Note: the PDK is modified. The flow below ran on IHP SG13G2 with a modified .lib file, in which the cells' delays, pin capacitances and power were randomly rescaled. The results are therefore not those of the original IHP SG13G2. The other PDK files (.lef, .gds, wire RC) are unchanged.

===== config.mk =====
export PLATFORM = ihp-sg13g2
export DESIGN_NAME = alu_seq
export DESIGN_NICKNAME = d
export VERILOG_FILES = /design/src/rtl/alu_seq.sv
export SDC_FILE = /design/constraint.sdc
export NUM_CORES = 1
export LEC_CHECK = 0
export ABC_AREA = 1
export CORE_MARGIN = 24
export CORE_UTILIZATION = 40
export CTS_CLUSTER_DIAMETER = 50
export DETAILED_ROUTE_END_ITERATION = 16
export DONT_BUFFER_PORTS = 1
export LIB_FILES = /design/modified/sg13g2_stdcell_typ_1p20V_25C.lib
export PLACE_DENSITY = 0.67
export SLEW_MARGIN = 20
export SYNTH_ARGS = -nofsm -noshare
export SYNTH_HDL_FRONTEND = slang
export SYNTH_SLANG_ARGS = --single-unit

===== constraint.sdc =====
create_clock -name clk -period 1.3 [get_ports clk]
set_input_delay 0.065 -clock clk [delete_from_list [all_inputs] [get_ports clk]]
set_output_delay 0.065 -clock clk [all_outputs]
set_load 0.02 [all_outputs]

===== src/rtl/alu_seq.sv =====
// Multi-byte ALU sequencer: streams LSB-first operand bytes through a shared
// byte ALU, chaining carry and collecting whole-word flags. Optional abort port under ALU_SEQ_ABORT_EN.
module alu_seq #(
  parameter int LEN_W = 3
) (
  input  logic             clk,
  input  logic             rst_n,
`ifdef ALU_SEQ_ABORT_EN
  input  logic             abort,
`endif
  input  logic             cmd_valid,
  output logic             cmd_ready,
  input  logic [1:0]       cmd_op,
  input  logic [LEN_W-1:0] cmd_len,
  input  logic             cmd_cin,
  input  logic             in_valid,
  output logic             in_ready,
  input  logic [7:0]       in_a,
  input  logic [7:0]       in_b,
  output logic [7:0]       alu_a,
  output logic [7:0]       alu_b,
  output logic             alu_cin,
  output logic [3:0]       alu_f,
  input  logic [7:0]       alu_d,
  input  logic             alu_s,
  input  logic             alu_z,
  input  logic             alu_pv,
  input  logic             alu_c,
  output logic             out_valid,
  input  logic             out_ready,
  output logic [7:0]       out_d,
  output logic             out_last,
  output logic             done,
  output logic             flag_c,
  output logic             flag_z,
  output logic             flag_s,
  output logic             flag_v
);

  typedef enum logic [1:0] {S_IDLE, S_RUN, S_FLUSH} state_t;
  typedef enum logic [1:0] {OP_ADD, OP_SUB, OP_RL, OP_XOR} op_t;

  localparam logic [3:0] F_ADC = 4'd6;
  localparam logic [3:0] F_SBC = 4'd8;
  localparam logic [3:0] F_XOR = 4'd11;
  localparam logic [3:0] F_RL  = 4'd13;

  state_t           r_state, w_next_state;
  op_t              r_op;
  logic [LEN_W-1:0] r_len, r_count;
  logic             r_carry, r_zacc, r_s_last, r_pv_last;
  logic [7:0]       r_out_d;
  logic             r_out_valid, r_out_last, r_done;
  logic             r_flag_c, r_flag_z, r_flag_s, r_flag_v;

  logic w_abort, w_cmd_fire, w_in_fire, w_out_fire, w_last_byte, w_finish;

`ifdef ALU_SEQ_ABORT_EN
  assign w_abort = abort & (r_state != S_IDLE);
`else
  assign w_abort = 1'b0;
`endif

  assign w_cmd_fire  = cmd_valid & cmd_ready;
  assign w_in_fire   = in_valid & in_ready;
  assign w_out_fire  = r_out_valid & out_ready;
  assign w_last_byte = (r_count == r_len);
  assign w_finish    = (r_state == S_FLUSH) & w_out_fire & r_out_last;

  assign alu_a   = in_a;
  assign alu_b   = in_b;
  assign alu_cin = r_carry;

  // NOTE: every output of this block is defaulted first so no path can infer a latch.
  always_comb begin
    w_next_state = r_state;
    cmd_ready    = 1'b0;
    in_ready     = 1'b0;
    unique case (r_state)
      S_IDLE: begin
        cmd_ready = 1'b1;
        if (cmd_valid) w_next_state = S_RUN;
      end
      S_RUN: begin
        in_ready = ~r_out_valid | out_ready;
        if (in_valid && in_ready && w_last_byte) w_next_state = S_FLUSH;
      end
      S_FLUSH: begin
        if (w_finish) w_next_state = S_IDLE;
      end
      default: w_next_state = S_IDLE;
    endcase
    if (w_abort) w_next_state = S_IDLE;
  end

  always_comb begin
    alu_f = F_ADC;
    unique case (r_op)
      OP_ADD: alu_f = F_ADC;
      OP_SUB: alu_f = F_SBC;
      OP_RL:  alu_f = F_RL;
      OP_XOR: alu_f = F_XOR;
      default: alu_f = F_ADC;
    endcase
  end

  // NOTE: reset is sampled on the clock edge only; it is not in the sensitivity list.
  always_ff @(posedge clk) begin
    if (!rst_n) begin
      r_state     <= S_IDLE;
      r_op        <= OP_ADD;
      r_len       <= '0;
      r_count     <= '0;
      r_carry     <= 1'b0;
      r_zacc      <= 1'b0;
      r_s_last    <= 1'b0;
      r_pv_last   <= 1'b0;
      r_out_d     <= '0;
      r_out_valid <= 1'b0;
      r_out_last  <= 1'b0;
      r_done      <= 1'b0;
      r_flag_c    <= 1'b0;
      r_flag_z    <= 1'b0;
      r_flag_s    <= 1'b0;
      r_flag_v    <= 1'b0;
    end else begin
      r_state <= w_next_state;
      r_done  <= w_finish & ~w_abort;

      if (w_cmd_fire) begin
        r_op    <= op_t'(cmd_op);
        r_len   <= cmd_len;
        r_carry <= cmd_cin;
        r_zacc  <= 1'b1;
        r_count <= '0;
      end

      // A byte arriving in the same cycle as the consumer pops keeps out_valid high.
      if (w_abort) begin
        r_out_valid <= 1'b0;
        r_out_last  <= 1'b0;
      end else if (w_in_fire) begin
        r_out_d     <= alu_d;
        r_out_valid <= 1'b1;
        r_out_last  <= w_last_byte;
        r_carry     <= alu_c;
        r_zacc      <= r_zacc & alu_z;
        r_s_last    <= alu_s;
        r_pv_last   <= alu_pv;
        if (!w_last_byte) r_count <= r_count + LEN_W'(1);
      end else if (w_out_fire) begin
        r_out_valid <= 1'b0;
        r_out_last  <= 1'b0;
      end

      if (w_finish && !w_abort) begin
        r_flag_c <= r_carry;
        r_flag_z <= r_zacc;
        r_flag_s <= r_s_last;
        r_flag_v <= r_pv_last;
      end
    end
  end

  assign out_valid = r_out_valid;
  assign out_d     = r_out_d;
  assign out_last  = r_out_last;
  assign done      = r_done;
  assign flag_c    = r_flag_c;
  assign flag_z    = r_flag_z;
  assign flag_s    = r_flag_s;
  assign flag_v    = r_flag_v;

endmodule


===== ihp-sg13g2_excerpts/config.mk =====
# Excerpt of ihp-sg13g2/config.mk
# The design's config.mk overrides what is set with ?=.
export DONT_USE_CELLS += \
sg13g2_lgcp_1 \
sg13g2_sighold \
sg13g2_slgcp_1 \
sg13g2_dfrbp_2
export IO_PLACER_V ?= Metal2
export IO_PLACER_H ?= Metal3
export CORE_MARGIN ?= 17.5
export PLACE_DENSITY ?= 0.65
export MIN_ROUTING_LAYER    ?= Metal2
export MAX_ROUTING_LAYER    ?= Metal5

===== ihp-sg13g2_excerpts/tech.lef =====
# Excerpt of ihp-sg13g2/lef/sg13g2_tech.lef
LAYER Metal2
  TYPE ROUTING ;
  DIRECTION VERTICAL ;
  PITCH 0.48 ;
  WIDTH 0.20 ;
END Metal2
LAYER Metal3
  TYPE ROUTING ;
  DIRECTION HORIZONTAL ;
  PITCH 0.42 ;
  WIDTH 0.20 ;
END Metal3
LAYER Metal4
  TYPE ROUTING ;
  DIRECTION VERTICAL ;
  PITCH 0.48 ;
  WIDTH 0.20 ;
END Metal4
LAYER Metal5
  TYPE ROUTING ;
  DIRECTION HORIZONTAL ;
  PITCH 0.42 ;
  WIDTH 0.20 ;
END Metal5
# Excerpt of ihp-sg13g2/lef/sg13g2_stdcell.lef
SITE CoreSite
  CLASS CORE ;
  SIZE 0.48 BY 3.78 ;
END CoreSite

===== ihp-sg13g2_excerpts/setRC.tcl =====
# Excerpt of ihp-sg13g2/setRC.tcl
# Resistance in kohm and capacitance in pF, per um of wire. Final timing uses extracted values instead.
set_layer_rc -layer Metal2 -resistance 2.53519E-03 -capacitance 1.69121E-04
set_layer_rc -layer Metal3 -resistance 1.54329E-03 -capacitance 1.82832E-04
set_layer_rc -layer Metal4 -resistance 6.31424E-04 -capacitance 1.66454E-04
set_layer_rc -layer Metal5 -resistance 6.84051E-04 -capacitance 8.57431E-05
set_wire_rc -signal -resistance 2.07259E-03 -capacitance 1.73072E-04
set_wire_rc -clock -resistance 2.48603E-03 -capacitance 1.44812E-04

===== ihp-sg13g2_excerpts/modified/cells.lib =====
/* Modified .lib (not the original IHP SG13G2 values) */
/* Excerpt of the modified library that the flow read. Cells: for some kinds of gate, the type with
   the most instances after synthesis of the first run. It also covers part of the worst setup path
   after synthesis of the first run. Some of that path's arcs have their delay table, with only the
   index points near the path's slews and loads. Where several tables fit an arc's edges, the
   slowest sets its delay; tables that set no delay on this path are left out. The other tables are
   samples, cut to their first index points. Other cells, attributes and tables are omitted. */
/* /design/modified/sg13g2_stdcell_typ_1p20V_25C.lib (modified) */
library (sg13g2_stdcell_typ_1p20V_25C) {
  delay_model : table_lookup;
  capacitive_load_unit (1,pf);
  leakage_power_unit : "1pW";
  time_unit : "1ns";
  voltage_unit : "1V";
  nom_voltage : 1.2;
  power_lut_template (POWER_7x7ds1) {
    variable_1 : input_transition_time;
    variable_2 : total_output_net_capacitance;
  }
  lu_table_template (TIMING_DELAY_7x7ds1) {
    variable_1 : input_net_transition;
    variable_2 : total_output_net_capacitance;
  }
  power_lut_template (passive_POWER_7x1ds1) {
    variable_1 : input_transition_time;
  }
  cell (sg13g2_a21oi_1) {
    area : 9.072;
    cell_leakage_power : 223.23;
    pin (Y) {
      direction : "output";
      function : "!((A1*A2)+B1)";
      timing () {
        related_pin : "B1";
        timing_sense : negative_unate;
        timing_type : combinational;
        when : "(A1 * !A2)";
        cell_fall (TIMING_DELAY_7x7ds1) {
          index_1 ("0.0186, 0.0966, 0.174");
          index_2 ("0.001, 0.0234, 0.039");
          values ( \
            "0.0289394, 0.096659, 0.141804", \
            "0.057263, 0.15668, 0.205767", \
            "0.0723351, 0.201525, 0.259073" \
          );
        }
      }
      internal_power () {
        related_pin : "B1";
        rise_power (POWER_7x7ds1) {
          index_1 ("0.0186, 0.0966");
          index_2 ("0.001, 0.0234");
          values ( \
            "0.00337331, 0.00404636", \
            "0.0032839, 0.00367202" \
          );
        }
      }
    }
    pin (A1) {
      direction : "input";
      capacitance : 0.00286322;
    }
    pin (A2) {
      direction : "input";
      capacitance : 0.00289702;
    }
    pin (B1) {
      direction : "input";
      capacitance : 0.00273438;
    }
  }
  cell (sg13g2_buf_1) {
    area : 7.2576;
    cell_leakage_power : 145.618;
    pin (X) {
      direction : "output";
      function : "A";
    }
    pin (A) {
      direction : "input";
      capacitance : 0.00169754;
    }
  }
  cell (sg13g2_buf_2) {
    area : 9.072;
    pin (X) {
      direction : "output";
      function : "A";
      timing () {
        related_pin : "A";
        timing_sense : positive_unate;
        timing_type : combinational;
        cell_fall (TIMING_DELAY_7x7ds1) {
          index_1 ("0.0966, 0.174, 0.3294");
          index_2 ("0.001, 0.0468");
          values ( \
            "0.184925, 0.304283", \
            "0.230246, 0.353223", \
            "0.294185, 0.426202" \
          );
        }
      }
    }
    pin (A) {
      direction : "input";
      capacitance : 0.00196444;
    }
  }
  cell (sg13g2_dfrbpq_1) {
    area : 48.9888;
    cell_leakage_power : 908.718;
    pin (Q) {
      direction : "output";
      function : "IQ";
      timing () {
        related_pin : "CLK";
        timing_sense : non_unate;
        timing_type : rising_edge;
        cell_fall (TIMING_DELAY_7x7ds1) {
          index_1 ("0.0186, 0.0966");
          index_2 ("0.001, 0.0234");
          values ( \
            "0.154285, 0.209118", \
            "0.191894, 0.246853" \
          );
        }
      }
    }
    pin (CLK) {
      direction : "input";
      capacitance : 0.00213265;
      internal_power () {
        rise_power (passive_POWER_7x1ds1) {
          index_1 ("0.0186, 0.0966, 0.174");
          values ( \
            "0.0124829, 0.0120464, 0.0120762" \
          );
        }
      }
    }
    pin (D) {
      direction : "input";
      capacitance : 0.00109311;
    }
    pin (RESET_B) {
      direction : "input";
      capacitance : 0.00391673;
    }
    ff (IQ,IQN) {
      clear : "RESET_B'";
      clocked_on : "CLK";
      next_state : "D";
    }
  }
  cell (sg13g2_inv_1) {
    area : 5.4432;
    cell_leakage_power : 132.307;
    pin (Y) {
      direction : "output";
      function : "!(A)";
      timing () {
        related_pin : "A";
        timing_sense : negative_unate;
        timing_type : combinational;
        cell_rise (TIMING_DELAY_7x7ds1) {
          index_1 ("0.0186, 0.0966");
          index_2 ("0.001, 0.0234");
          values ( \
            "0.0238551, 0.0984804", \
            "0.0462067, 0.14776" \
          );
        }
      }
    }
    pin (A) {
      direction : "input";
      capacitance : 0.00206456;
    }
  }
  cell (sg13g2_nand2_1) {
    area : 7.2576;
    cell_leakage_power : 113.744;
    pin (Y) {
      direction : "output";
      function : "!(A*B)";
    }
    pin (A) {
      direction : "input";
      capacitance : 0.00204901;
    }
    pin (B) {
      direction : "input";
      capacitance : 0.00211447;
    }
  }
  cell (sg13g2_nand2_2) {
    area : 10.8864;
    pin (Y) {
      direction : "output";
      function : "!(A*B)";
      timing () {
        related_pin : "A";
        timing_sense : negative_unate;
        timing_type : combinational;
        cell_fall (TIMING_DELAY_7x7ds1) {
          index_1 ("0.0966, 0.174, 0.3294");
          index_2 ("0.001, 0.0468");
          values ( \
            "0.0574238, 0.200464", \
            "0.0713421, 0.242895", \
            "0.0900759, 0.309652" \
          );
        }
      }
    }
    pin (A) {
      direction : "input";
      capacitance : 0.00397005;
    }
    pin (B) {
      direction : "input";
      capacitance : 0.00405632;
    }
  }
  cell (sg13g2_nor2_1) {
    area : 7.2576;
    cell_leakage_power : 118.581;
    pin (Y) {
      direction : "output";
      function : "!(A+B)";
      timing () {
        related_pin : "A";
        timing_sense : negative_unate;
        timing_type : combinational;
        cell_rise (TIMING_DELAY_7x7ds1) {
          index_1 ("0.0186, 0.0966");
          index_2 ("0.0234, 0.039");
          values ( \
            "0.22825, 0.346759", \
            "0.269333, 0.38824" \
          );
        }
      }
    }
    pin (A) {
      direction : "input";
      capacitance : 0.00209807;
    }
    pin (B) {
      direction : "input";
      capacitance : 0.00201415;
    }
  }
  cell (sg13g2_o21ai_1) {
    area : 9.072;
    cell_leakage_power : 224.153;
    pin (Y) {
      direction : "output";
      function : "!((A1+A2)*B1)";
      timing () {
        related_pin : "A2";
        timing_sense : negative_unate;
        timing_type : combinational;
        cell_rise (TIMING_DELAY_7x7ds1) {
          index_1 ("0.0966, 0.174");
          index_2 ("0.001, 0.0234, 0.039");
          values ( \
            "0.152941, 0.438466, 0.625906", \
            "0.188863, 0.499023, 0.687225" \
          );
        }
      }
      internal_power () {
        related_pin : "B1";
        rise_power (POWER_7x7ds1) {
          index_1 ("0.0186, 0.0966, 0.174");
          index_2 ("0.001, 0.0234, 0.039");
          values ( \
            "0.00267552, 0.00348686, 0.00347482", \
            "0.00243322, 0.00311398, 0.00317555", \
            "0.00266747, 0.00288545, 0.00310087" \
          );
        }
      }
    }
    pin (A1) {
      direction : "input";
      capacitance : 0.00246123;
    }
    pin (A2) {
      direction : "input";
      capacitance : 0.00243864;
    }
    pin (B1) {
      direction : "input";
      capacitance : 0.00234303;
    }
  }
  cell (sg13g2_tiehi) {
    area : 7.2576;
    cell_leakage_power : 61.5501;
    pin (L_HI) {
      direction : "output";
      function : "1";
    }
  }
  cell (sg13g2_xnor2_1) {
    area : 14.5152;
    cell_leakage_power : 241.511;
    pin (Y) {
      direction : "output";
      function : "!(A^B)";
      timing () {
        related_pin : "A";
        timing_sense : non_unate;
        timing_type : combinational;
        cell_rise (TIMING_DELAY_7x7ds1) {
          index_1 ("0.0186, 0.0966, 0.174");
          index_2 ("0.001, 0.0234");
          values ( \
            "0.0614676, 0.210649", \
            "0.0925897, 0.246999", \
            "0.111923, 0.278395" \
          );
        }
      }
    }
    pin (A) {
      direction : "input";
      capacitance : 0.0053407;
    }
    pin (B) {
      direction : "input";
      capacitance : 0.00483389;
    }
  }
}

# results with the modified .lib
# == After elaboration in Yosys (flattened, before gate mapping) ==
# Cells that the tools add are included.
# totals
output_inout_bits,38
inputBits,39
reg_bits,29
elab_cells,58
# classes
n_mux,17
n_addsub,1
n_reduce_logical,7
n_bitwise,8
eq_ne,9
# ops
cell,n
$pmux W4 S4,1
$mux W1,9
$mux W3,3
$and A1 B1 Y1,6
$eq A2 B2 Y1 const B,3
$mux W2,3
$ne A2 B2 Y1 const B,3
$pmux W2 S3,1
$eq A2 B1 Y1 const B,2
$logic_not A2 Y1,2
$reduce_bool A2 Y1,2
$add A3 B1 Y3 const B,1
$eq A3 B3 Y1,1
$reduce_and A3 Y1,1
$logic_and A1 B1 Y1,2
$not A1 Y1,1
$or A1 B1 Y1,1

# == Logic depth before layout (Yosys ltp) ==
# Gate-level depths: netlist of the first run.
# logic_depth
ltp_word,6
depth_mapped,8
mapped_depth_nobuf,8

# == Worst setup path before layout of the first run ==
# OpenSTA, ideal clock, no wires.
# synth_timing
path_kind,reg-to-reg
from,reg r_state[1]
to,reg r_op[0]
period_less_slack_ps,1199
arrival_ps,1067
setup_time_ps,133
n_path_buf,1
stages_incl_launch_ff,6
slack_ps,101
t_required_ps,1167
path_cell_list,dfrbpq_1 -> nor2_1 -> nand2_2 -> buf_2 -> o21ai_1 -> a21oi_1
# synth_via
elab_chain_cells,3
# synth_rtl
element,line,source
start: declaration,48,"state_t r_state, w_next_state;"
start signal: assignment,127,r_state <= w_next_state;
$logic_not A2 Y1,79,unique case (r_state)
$mux W1,79,
named net cmd_ready,12,"output logic cmd_ready,"
$and A1 B1 Y1,64,assign w_cmd_fire = cmd_valid & cmd_ready;
end signal: assignment,131,r_op <= op_t'(cmd_op);
end: declaration,49,op_t r_op;
# The timed path passes the listed nets, and every way through them passes these cells.
# A chain may end at the register's enable or synchronous reset.

# == Final worst setup path of the first run ==
# layout_timing
from,reg r_state[1]
to,reg r_count[2]
# layout_via
elab_chain_cells,6
word_cells_on_any_way,9
classes_between,eq/ne (1); mux (5); bitwise (2); reduce/logical (1)
# layout_rtl
element,line,source
$logic_not A2 Y1,79,
$mux W1,79,
$and A1 B1 Y1,64,
$mux W3,130,if (w_cmd_fire) begin
$mux W3,150,if (!w_last_byte) r_count <= r_count + LEN_W'(1);
$mux W3 *,142,end else if (w_in_fire) begin
end signal: assignment,150,
end: declaration,50,"logic [LEN_W-1:0] r_len, r_count;"
# Mark *: on every way between the ends. The rest lies on a longest branch, timed or not.

# == Use of the excerpt's cells after synthesis of the first run ==
# synth_cells_by_type
lib_cell,n,total_area_um2
dfrbpq_1,29,1420.7
inv_1,28,152.4
a21oi_1,20,181.4
o21ai_1,18,163.3
buf_1,17,123.4
nor2_1,15,108.9
nand2_1,10,72.6
xnor2_1,4,58.1
nand2_2,2,21.8
buf_2,1,9.1
tiehi,1,7.3
other types (9),23,290.3
all cells,168,2609.1

# == Cell delays on the worst setup path before layout of the first run ==
# OpenSTA, ideal clock, no wires.
# synth_path_start
path_kind,reg-to-reg
launch_clock_arrival_ns,0.0000
# synth_arcs
lib_cell,pins,edges,input_transition_ns,fanout,load_pF,arc_delay_ns,t_out_ns
dfrbpq_1,CLK->Q,rise->fall,0.0000,2,0.0100,0.1675,0.1675
nor2_1,A->Y,fall->rise,0.0404,2,0.0240,0.2446,0.4120
nand2_2,A->Y,rise->fall,0.2809,7,0.0151,0.1474,0.5594
buf_2,A->X,fall->fall,0.1149,10,0.0265,0.2626,0.8220
o21ai_1,A2->Y,fall->rise,0.1043,1,0.0028,0.1797,1.0017
a21oi_1,B1->Y,rise->fall,0.1338,1,0.0011,0.0650,1.0667
# synth_capture
arrival_ns,1.0667
t_required_ns,1.1674
slack_ns,0.1006

# results with the modified .lib
==> results of run 1 <==
## worst reg2reg max path: cells and delay by family, from the launching register on
kind          cells  stage delay (ns)
buf+inv           3             0.34
simple gates      6             0.65
flops             1             0.20
## where the power goes
part	switching (mW)	total, mW	internal [mW]
Sequential	0.0371	1.47	1.43
Clock	0.169	0.451	0.282
Combinational	0.0956	0.209	0.113
## logic make-up (layout without fill, tap and decap cells)
group	after synthesis	in the layout
simple gates	44	44
other cells	1	29
compound gates	39	39
xor+xnor	4	4
buf+inv	51	81
flops	29	29
## final cells by class
type	instances	area share (%)
Tie cell	29	6.42
Clock inverter	3	0.498
Timing Repair Buffer	40	15.3
Clock buffer	9	3.99
Sequential cell	29	43.5
Multi-Input combinational cell	87	25.1
Inverter	29	5.09
## timing repair
| action | in CTS | in global routing |
|---|---|---|
| endpoints found under the setup margin | 1 | 24 |
| resized for setup | 1 | 17 |
| endpoints found under the hold margin | 24 | 3 |
| pin swaps | 0 | 5 |
| setup buffers | 0 | 1 |
## flip-flops by register name, indices dropped and copies added (netlist names)
register	count
alu_cin	1
done	1
flag_c	1
flag_s	1
flag_v	1
flag_z	1
out_d	8
out_last	1
out_valid	1
r_count	3
r_len	3
r_op	2
r_pv_last	1
r_s_last	1
r_state	2
r_zacc	1
## routing by layer
metal / routed length (microns) / part of all wire [%] / track usage [%] / vias to the layer above
Metal1: - / - / - / 629
Metal2: 2630 / 52 / 10.4 / 493
Metal4: 112 / 2.2 / 0 / 0
Metal3: 2360 / 46 / 7.24 / 30
Metal5: 0 / 0 / 0 / -
## cells in the mapped netlist (3+ instances only)
| master | n | area [sq um] |
|---|---|---|
| dfrbpq_1 | 29 | 1420 |
| buf_8 | 4 | 94.3 |
| o21ai_1 | 18 | 163 |
| nand2_1 | 10 | 72.6 |
| xnor2_1 | 4 | 58.1 |
| a21oi_1 | 20 | 181 |
| nor3_1 | 7 | 63.5 |
| buf_1 | 17 | 123 |
| nand2b_1 | 3 | 27.2 |
| inv_1 | 28 | 152 |
| nor2_1 | 15 | 109 |
## through the flow
step | std cells | util [%]
5_1_grt | 226 | 53.8
6_report | 226 | 53.8
2_1_floorplan | 196 | -
4_1_cts | 222 | 52.3
3_3_place_gp | 189 | 44.3
3_5_place_dp | 189 | 44.3
## final timing paths
| kind | cells past startpoint | to | slack [ns] | from |
|---|---|---|---|---|
| max | 9 | r_count[2] | 0.004 | r_state[1] |
| min | 4 | alu_cin | -0.06 | in_valid |
| max reg2reg | 9 | r_count[2] | 0.004 | r_state[1] |
| min reg2reg | 2 | flag_v | 0.33 | r_pv_last |
==> metrics, run 1 <==
first-pass detailed-route iteration total=4; Die ar.=0.0166 sq mm; sequential standard cell area=0.00143 sq mm; via total after detailed routing=1152; worst setup slack before clock tree synthesis=0.0167 ns; clock root buffer master=buf_4; antenna violations before repair=0; DRC violations left=0; leftover overflow at the end of global routing=0; final weighted congestion in routability-driven placement=0.522; pins over their fanout limit=0; clock transition at the registers of the reported paths=0.07 ns; multi-input logic area=824 sq um; failing checks=negative hold slack; cell area after placement=0.00270 sq mm; I/O pins=77; maximum clock insertion buffer count=2; largest delay contributor family on the critical path=simple AND/OR/NAND/NOR gates; aggregate routed wire length=5100 microns; xor/xnor share of the synthesized area=2.23%; register bit total from synthesis=29; highest attainable clock frequency=0.771 GHz; number of different library cells in the post-synthesis netlist=20; worst IR drop on VDD=3.97 mV; global-route wire length before repair=7500 microns; post-DR wirelength/cell=22.6 microns; complex-gate fraction of the synthesized area=13.8%; ys flop type=dfrbpq_1; core area=0.00610 sq mm; antenna cell count=0; Mapped Avg Cell Area=15.5 sq um; Mapped Cells=168; nature of the critical path endpoint=flop; TritonCTS clock tree=done; proportion of layout cells with a drive suffix above 1=14.2%; PnR worst setup slack=0.00361 ns; overall power=2.13 mW; Cell Pwr Density=649 mW/mm^2; gr usage total=4.31%; CTS sink count=29; Layout Nets=264; count of buffer and inverter cells on the critical path=3; transition time at the pin with the least slew margin=0.289 ns; setup repair after global routing missed its margin=yes; dominant cell type by count on the critical path=nand2_2; normalized max-slew margin=88.5%; number of well taps=0; Final Slew Violations=0; Crit path arrival time=1.62 ns; number of buffer cells added on primary ports=0; final clock skew=0.00585 ns; via count of the first global-routing pass=1152; Simple-Gate Fraction of Synth Area=14.3%; slowest stage cell, crit path=buf_2; setup_tns=0 ns; period utilisation layout=99.7%; Row Count=20; critical path data required time=1.63 ns; P&R area growth vs syn=25.6%; Yosys Warn Count=1; final instance area=0.00328 sq mm; critical-path maximum fanout=6; longest individual stage delay on the worst path=0.27 ns; cell-by-cell trace of the critical path=inv_4 > nand2_2 > nor3_2 > buf_2 > nand4_1 > nand2_1 > nand2_2 > inv_2 > nor2_2; final setup vio count=0; Final Hold Slack=-0.0558 ns; result of the run=finished, violations left; startpoint type of the worst setup path=flop; type of the most critical hold path=primary input to flop; hpwl dp=3780 microns; leakage power=226 nW; die extent in y=129 microns; Starting Density=42.8%; main combinational cell family by area after synthesis=buffers and inverters; worst-skew pair later-pin latency=0.43 ns; initial DRC count=49; Filler Cell Count=350; CTS Hold Bufs=21; max-cap viol count=0; overall die width=129 microns; register area share after synthesis=54.5%; final worst path period need=1.30 ns; fraction of synthesized area in multiplexers=0%; type of the worst setup path=flop to flop; hold violation count in the final report=3; Avg Vias per Cell=5.10; antenna viol nets, final=0; post-synthesis instance area=0.00261 sq mm; pin count of the biggest net entering global routing=21; highest-count cells in the layout ignoring fill and taps=29 x inv_1, 29 x tiehi, 26 x dfrbpq_1; number of CTS-inserted buffers=9; CTS H-Tree Depth=3
No activity file was read; power rests on OpenSTA's default activity.
==> run 2, diff against run 1 <==
--- a/config.mk
+++ b/config.mk
@@ -11,6 +11,7 @@
 export CTS_CLUSTER_DIAMETER = 50
 export DETAILED_ROUTE_END_ITERATION = 16
 export DONT_BUFFER_PORTS = 1
+export GPL_TIMING_DRIVEN = 0
 export LIB_FILES = /design/modified/sg13g2_stdcell_typ_1p20V_25C.lib
 export PLACE_DENSITY = 0.67
 export SLEW_MARGIN = 20
# results with the modified .lib
==> run 2 against run 1 <==
Net effect: the flow finishes with violations (negative hold slack, negative setup slack); first-iteration DRC count up 2.0%; largest power group unchanged; largest cell class unchanged; sequential cell count unchanged; global-route usage up 1.1 points; power up 4.2%; sequential power about the same; clock-buffer cell count unchanged; worst setup slack worse by 0.032 ns; critical path type unchanged; maximum frequency down 2.4%.
==> metrics, run 2 (synthesis gave the netlist of run 1 again) <==
initial DRC count=50 (+2.0%); leftover overflow at the end of global routing=0 (unchanged); highest-count cells in the layout ignoring fill and taps=29 x tiehi, 28 x inv_1, 26 x buf_1, 26 x dfrbpq_1, 23 x dlygate4sd3_1; nature of the critical path endpoint=flop; worst IR drop on VDD=3.16 mV (-20%); final worst path period need=1.33 ns (+0.0317 ns); maximum clock insertion buffer count=2 (unchanged); Final Slew Violations=0 (unchanged); worst-skew pair later-pin latency=0.44 ns (about the same); clock transition at the registers of the reported paths=0.08 ns (about the same); startpoint type of the worst setup path=flop; pin count of the biggest net entering global routing=9 (-57%); CTS H-Tree Depth=3 (unchanged); r2r startpoint=r_state[0]; proportion of layout cells with a drive suffix above 1=15.8% (+1.6 points); final clock skew=0.0119 ns (+0.00607 ns); failing checks=negative hold slack, negative setup slack; Die ar.=0.0166 sq mm (unchanged); highest attainable clock frequency=0.753 GHz (-2.4%); CTS Hold Bufs=23 (+9.5%); clock root buffer master=buf_4; normalized max-slew margin=84.7% (-3.7 points); result of the run=finished, violations left; critical-path maximum fanout=4 (-2); DRC violations left=0 (unchanged); I/O pins=77 (unchanged); TritonCTS clock tree=done; worst setup slack before clock tree synthesis=-0.507 ns (-0.524 ns); Avg Vias per Cell=4.73 (-7.2%); number of flip-flops in the largest register=8 (unchanged); via count of the first global-routing pass=1231 (+6.9%); antenna violations before repair=0 (unchanged); Filler Cell Count=359 (+2.6%); most common cell after layout, fill and taps aside=tiehi; global-route wire length before repair=9190 microns (+22%); max-cap viol count=0 (unchanged); Crit path arrival time=1.64 ns (+0.02 ns); aggregate routed wire length=6340 microns (+24%); first-pass detailed-route iteration total=4 (unchanged); destination of the worst hold path=out_last; final weighted congestion in routability-driven placement=0.512 (-2.0%); number of CTS-inserted buffers=9 (unchanged); antenna cell count=0 (unchanged); final core occ=58.7% (+4.9 points); period utilisation layout=102% (+2.4 points); Starting Density=42.8% (unchanged); via total after detailed routing=1169 (+1.5%); antenna viol nets, final=0 (unchanged); critical path data required time=1.62 ns (about the same); Layout Nets=285 (+8.0%); number of well taps=0 (unchanged); post-DR wirelength/cell=25.7 microns (+14%); die extent in y=129 microns (unchanged); type of the worst setup path=flop to flop; setup repair after global routing missed its margin=yes; gr usage total=5.41% (+1.1 points); hold violation count in the final report=3 (unchanged); startpoint of the worst hold path=out_ready; number of buffer cells added on primary ports=0 (unchanged); P&R area growth vs syn=37.1%; number of cells traversed by the worst hold path=3 (-1); Cell Pwr Density=620 mW/mm^2 (-4.6%); type of the most critical hold path=primary input to flop; hpwl dp=4890 microns (+29%); overall die width=129 microns (unchanged); RR Endpoint=r_count[2]; CTS sink count=29 (unchanged); pins over their fanout limit=0 (unchanged); final setup vio count=6 (+6); leakage power=209 nW (-7.5%); transition time at the pin with the least slew margin=0.383 ns (+0.0932 ns); reg2reg path depth=7 (-2); core area=0.00610 sq mm (unchanged); Row Count=20 (unchanged); PnR worst setup slack=-0.0281 ns (-0.0317 ns); Final Hold Slack=-0.106 ns (-0.0506 ns); minimum setup slack among reg-to-reg paths=-0.03 ns (-0.03 ns)
## run 2: timing repair
action                                  in CTS  in global routing
gates resized for setup                     19                 10
pin swaps                                    8                  5
endpoints found under the setup margin      26                 30
hold endpoints to repair                    23                  3
setup buffers                                6                  5
## run 2: power breakdown
| part | internal, mW | switching, mW |
|---|---|---|
| registers | 1.43 | 0.0400 |
| clock network | 0.282 | 0.186 |
| logic | 0.155 | 0.121 |
## run 2: worst max path at each step
stage / depth (start not counted) / to / slack [ns] / start
6_report: 7 / r_count[2] / -0.03 / r_state[0]
5_1_grt: 7 / out_d[1] / -0.15 / r_state[1]
4_1_cts: 7 / out_d[4] / -0.08 / out_valid
3_5_place_dp: 7 / out_d[4] / -0.51 / out_valid
3_3_place_gp: 5 / r_op[0] / -0.17 / r_state[0]
2_1_floorplan: 5 / r_op[0] / 0.10 / r_state[1]
## run 2: layer usage
layer | routed length [microns] | track usage (%)
Metal2 | 3750 | 14.1
Metal4 | 62 | 0
Metal5 | 0 | 0
Metal3 | 2530 | 8.21
## run 2: critical path: stages (launching register included)
cell	delay [ns]
dfrbpq_2	0.22
nand2_2	0.08
nor3_2	0.22
buf_2	0.28
nand4_1	0.16
nand2b_1	0.09
nand2_1	0.07
nor2_2	0.07
## run 2: stage by stage
stage	area [sq um]	hold slack (ns)	setup TNS (ns)	std cells	total power [mW]
2_1_floorplan	2810	0.181	0	196	1.64
3_3_place_gp	2810	0.184	-1.28	196	1.68
3_5_place_dp	2860	0.192	-6.86	202	1.69
4_1_cts	3520	-0.120	-0.888	243	2.22
5_1_grt	3580	-0.135	-1.82	247	2.31
6_report	3580	-0.106	-0.0913	247	2.22
## run 2: cell type report
cell class                 instances  area, sq um  area share (%)
timing repair buffer              40          579            16.2
inverter                          29          172            4.82
multi-input combinational         87          824            23.0
clock buffer                       9          131            3.65
sequential                        29         1430            39.9
clock inverter                     3         16.3           0.457
buffer                            21          218            6.09
tie                               29          210            5.89
==> run 3, diff against run 2 <==
--- a/config.mk
+++ b/config.mk
@@ -14,7 +14,8 @@
 export GPL_TIMING_DRIVEN = 0
 export LIB_FILES = /design/modified/sg13g2_stdcell_typ_1p20V_25C.lib
 export PLACE_DENSITY = 0.67
-export SLEW_MARGIN = 20
+export SLEW_MARGIN = 10
 export SYNTH_ARGS = -nofsm -noshare
 export SYNTH_HDL_FRONTEND = slang
 export SYNTH_SLANG_ARGS = --single-unit
+export TNS_END_PERCENT = 50
# results with the modified .lib
==> run 3 against run 2 <==
Net effect: the flow still finishes with violations (negative hold slack, negative setup slack); via count decreased by 0.51%; clock skew rose by 0.0010 ns; global-route usage unchanged; worst setup slack lost 0.0041 ns; final cell count shrank 0.40%; clock-buffer cell count unchanged.
==> metrics, run 3 (synthesis gave the netlist of run 1 again) <==
Avg Vias per Cell=4.73 (-0.11%); overall die width=129 microns (unchanged); hold violation count in the final report=3 (unchanged); normalized max-slew margin=85.1% (+0.31 points); number of CTS-inserted buffers=9 (unchanged); first-pass detailed-route iteration total=4 (unchanged); I/O pins=77 (unchanged); antenna viol nets, final=0 (unchanged); Final Slew Violations=0 (unchanged); antenna violations before repair=0 (unchanged); P&R area growth vs syn=37.6%; aggregate routed wire length=6330 microns (-0.19%); final worst path period need=1.33 ns (+0.00409 ns); type of the worst setup path=flop to flop; highest attainable clock frequency=0.751 GHz (-0.31%); critical path data required time=1.60 ns (-0.02 ns); startpoint type of the worst setup path=flop; number of flip-flops in the largest register=8 (unchanged); type of the most critical hold path=primary input to flop; final weighted congestion in routability-driven placement=0.512 (unchanged); via count of the first global-routing pass=1231 (unchanged); leftover overflow at the end of global routing=0 (unchanged); clock transition at the registers of the reported paths=0.08 ns (about the same); slowest stage cell, crit path=buf_8; CTS sink count=29 (unchanged); Cell Pwr Density=619 mW/mm^2 (-0.18%); Crit path arrival time=1.64 ns (about the same); final core occ=58.9% (+0.21 points); cell area after placement=0.00286 sq mm (unchanged); antenna cell count=0 (unchanged); routed length on Metal3=2530 microns (-0.12%); gr usage total=5.41% (unchanged); CTS H-Tree Depth=3 (unchanged); post-DR wirelength/cell=25.7 microns (+0.22%); number of buffer cells added on primary ports=0 (unchanged); cell-by-cell trace of the critical path=nand2_2 > nor3_2 > buf_8 > buf_16 > o21ai_1 > a21oi_1; pin count of the biggest net entering global routing=9 (unchanged); core area=0.00610 sq mm (unchanged); number of well taps=0 (unchanged); most common cell after layout, fill and taps aside=tiehi; die extent in y=129 microns (unchanged); PnR worst setup slack=-0.0322 ns (-0.00409 ns); DRC violations left=0 (unchanged); max-cap viol count=0 (unchanged); Die ar.=0.0166 sq mm (unchanged); Filler Cell Count=356 (-0.84%); global-route wire length before repair=9190 microns (unchanged); setup repair after global routing missed its margin=yes; highest-count cells in the layout ignoring fill and taps=29 x tiehi, 28 x inv_1, 26 x buf_1, 26 x dfrbpq_1, 23 x dlygate4sd3_1; clock root buffer master=buf_4; maximum clock insertion buffer count=2 (unchanged); CTS Hold Bufs=23 (unchanged); cell-internal power=1.87 mW (+0.24%); TritonCTS clock tree=done; setup_tns=-0.168 ns (-0.0769 ns); period utilisation layout=102% (+0.31 points); transition time at the pin with the least slew margin=0.375 ns (-0.00781 ns); hpwl dp=4890 microns (unchanged); final setup vio count=9 (+3); final instance area=0.00359 sq mm (+0.36%); fraction of power spent switching nets=15.6% (-0.050 points); proportion of layout cells with a drive suffix above 1=15.4% (-0.34 points); Final Hold Slack=-0.109 ns (-0.00234 ns); worst IR drop on VDD=3.16 mV (about the same); final clock skew=0.0130 ns (+0.00105 ns); critical-path maximum fanout=8 (+4); initial DRC count=45 (-10%); pins over their fanout limit=0 (unchanged); result of the run=finished, violations left; leakage power=209 nW (+0.10%); nature of the critical path endpoint=flop; part of the power in registers=66.2% (-0.2 points); worst-skew pair later-pin latency=0.45 ns (about the same); part of the power in combinational logic=12.7% (+0.2 points); Starting Density=42.8% (unchanged); failing checks=negative hold slack, negative setup slack; clock share of power=21.1% (about the same); Metal2 layer wirelength in the final routing=3670 microns (-2.1%); amount of wire on Metal4 after detailed routing=131 microns (+110%); Row Count=20 (unchanged); longest individual stage delay on the worst path=0.26 ns (-0.02 ns); Layout Nets=284 (-0.35%); via total after detailed routing=1163 (-0.51%); reported net switching power=0.347 mW (-0.14%)
-- run 3: cell count changes in the layout (fill, tap and decap cells not counted), sizes merged --
cell,previous run,this run
buf,47,46
-- run 3: metal layers --
layer | vias up | share of wire [%] | GRT usage [%]
Metal1 | 670 | - | -
Metal2 | 483 | 58 | 14.1
Metal3 | 10 | 40 | 8.21
Metal4 | 0 | 2.1 | 0
Metal5 | - | 0 | 0
-- run 3: what timing repair did --
action,CTS,global route
hold endpoints to repair,23,3
pin swaps,8,6
setup buffers,6,4
endpoints found under the setup margin,26,30
gates resized for setup,19,11
-- run 3: critical path: cells and delay by family (launching register included) --
kind / cells / cell delay [ns]
and+or+nand+nor: 2 / 0.31
buffers and inverters: 2 / 0.42
AOI/OAI and AO/OA: 2 / 0.24
DFF: 1 / 0.23
-- run 3: power by group through the flow --
stage               Combinational (mW)  Clock [mW]  Sequential, mW
global route                     0.308       0.527            1.47
detailed placement               0.196           0            1.50
finish                           0.281       0.469            1.47
global placement                 0.187           0            1.49
floorplan                        0.158           0            1.48
CTS                              0.271       0.481            1.47
-- run 3: path summary, 6_finish.rpt --
check,cells after the start,slack [ns],start,end
worst max register to register,6,-0.03,r_state[0],out_d[1]
worst min-delay path,3,-0.11,out_ready,out_last
worst min register to register,2,0.34,r_len[1],r_len[1]
worst max-delay path,6,-0.03,r_state[0],out_d[1]
-- run 3: final cells by class --
cell class / count / area, sq um / share of cell area (%)
buffer: 21 / 218 / 6.07
clock buffer: 9 / 131 / 3.64
clock inverter: 3 / 16.3 / 0.455
inverter: 29 / 172 / 4.80
multi-input combinational: 87 / 824 / 23.0
sequential: 29 / 1430 / 39.7
tie: 29 / 210 / 5.86
timing repair buffer: 39 / 591 / 16.5
-- run 3: stage by stage --
step | std cells | total power, mW | worst slack (ns)
floorplan | 196 | 1.64 | 0.101
detailed placement | 202 | 1.69 | -0.507
CTS | 243 | 2.22 | -0.0796
global route | 246 | 2.31 | -0.150
finish | 246 | 2.22 | -0.0322
global placement | 196 | 1.68 | -0.171
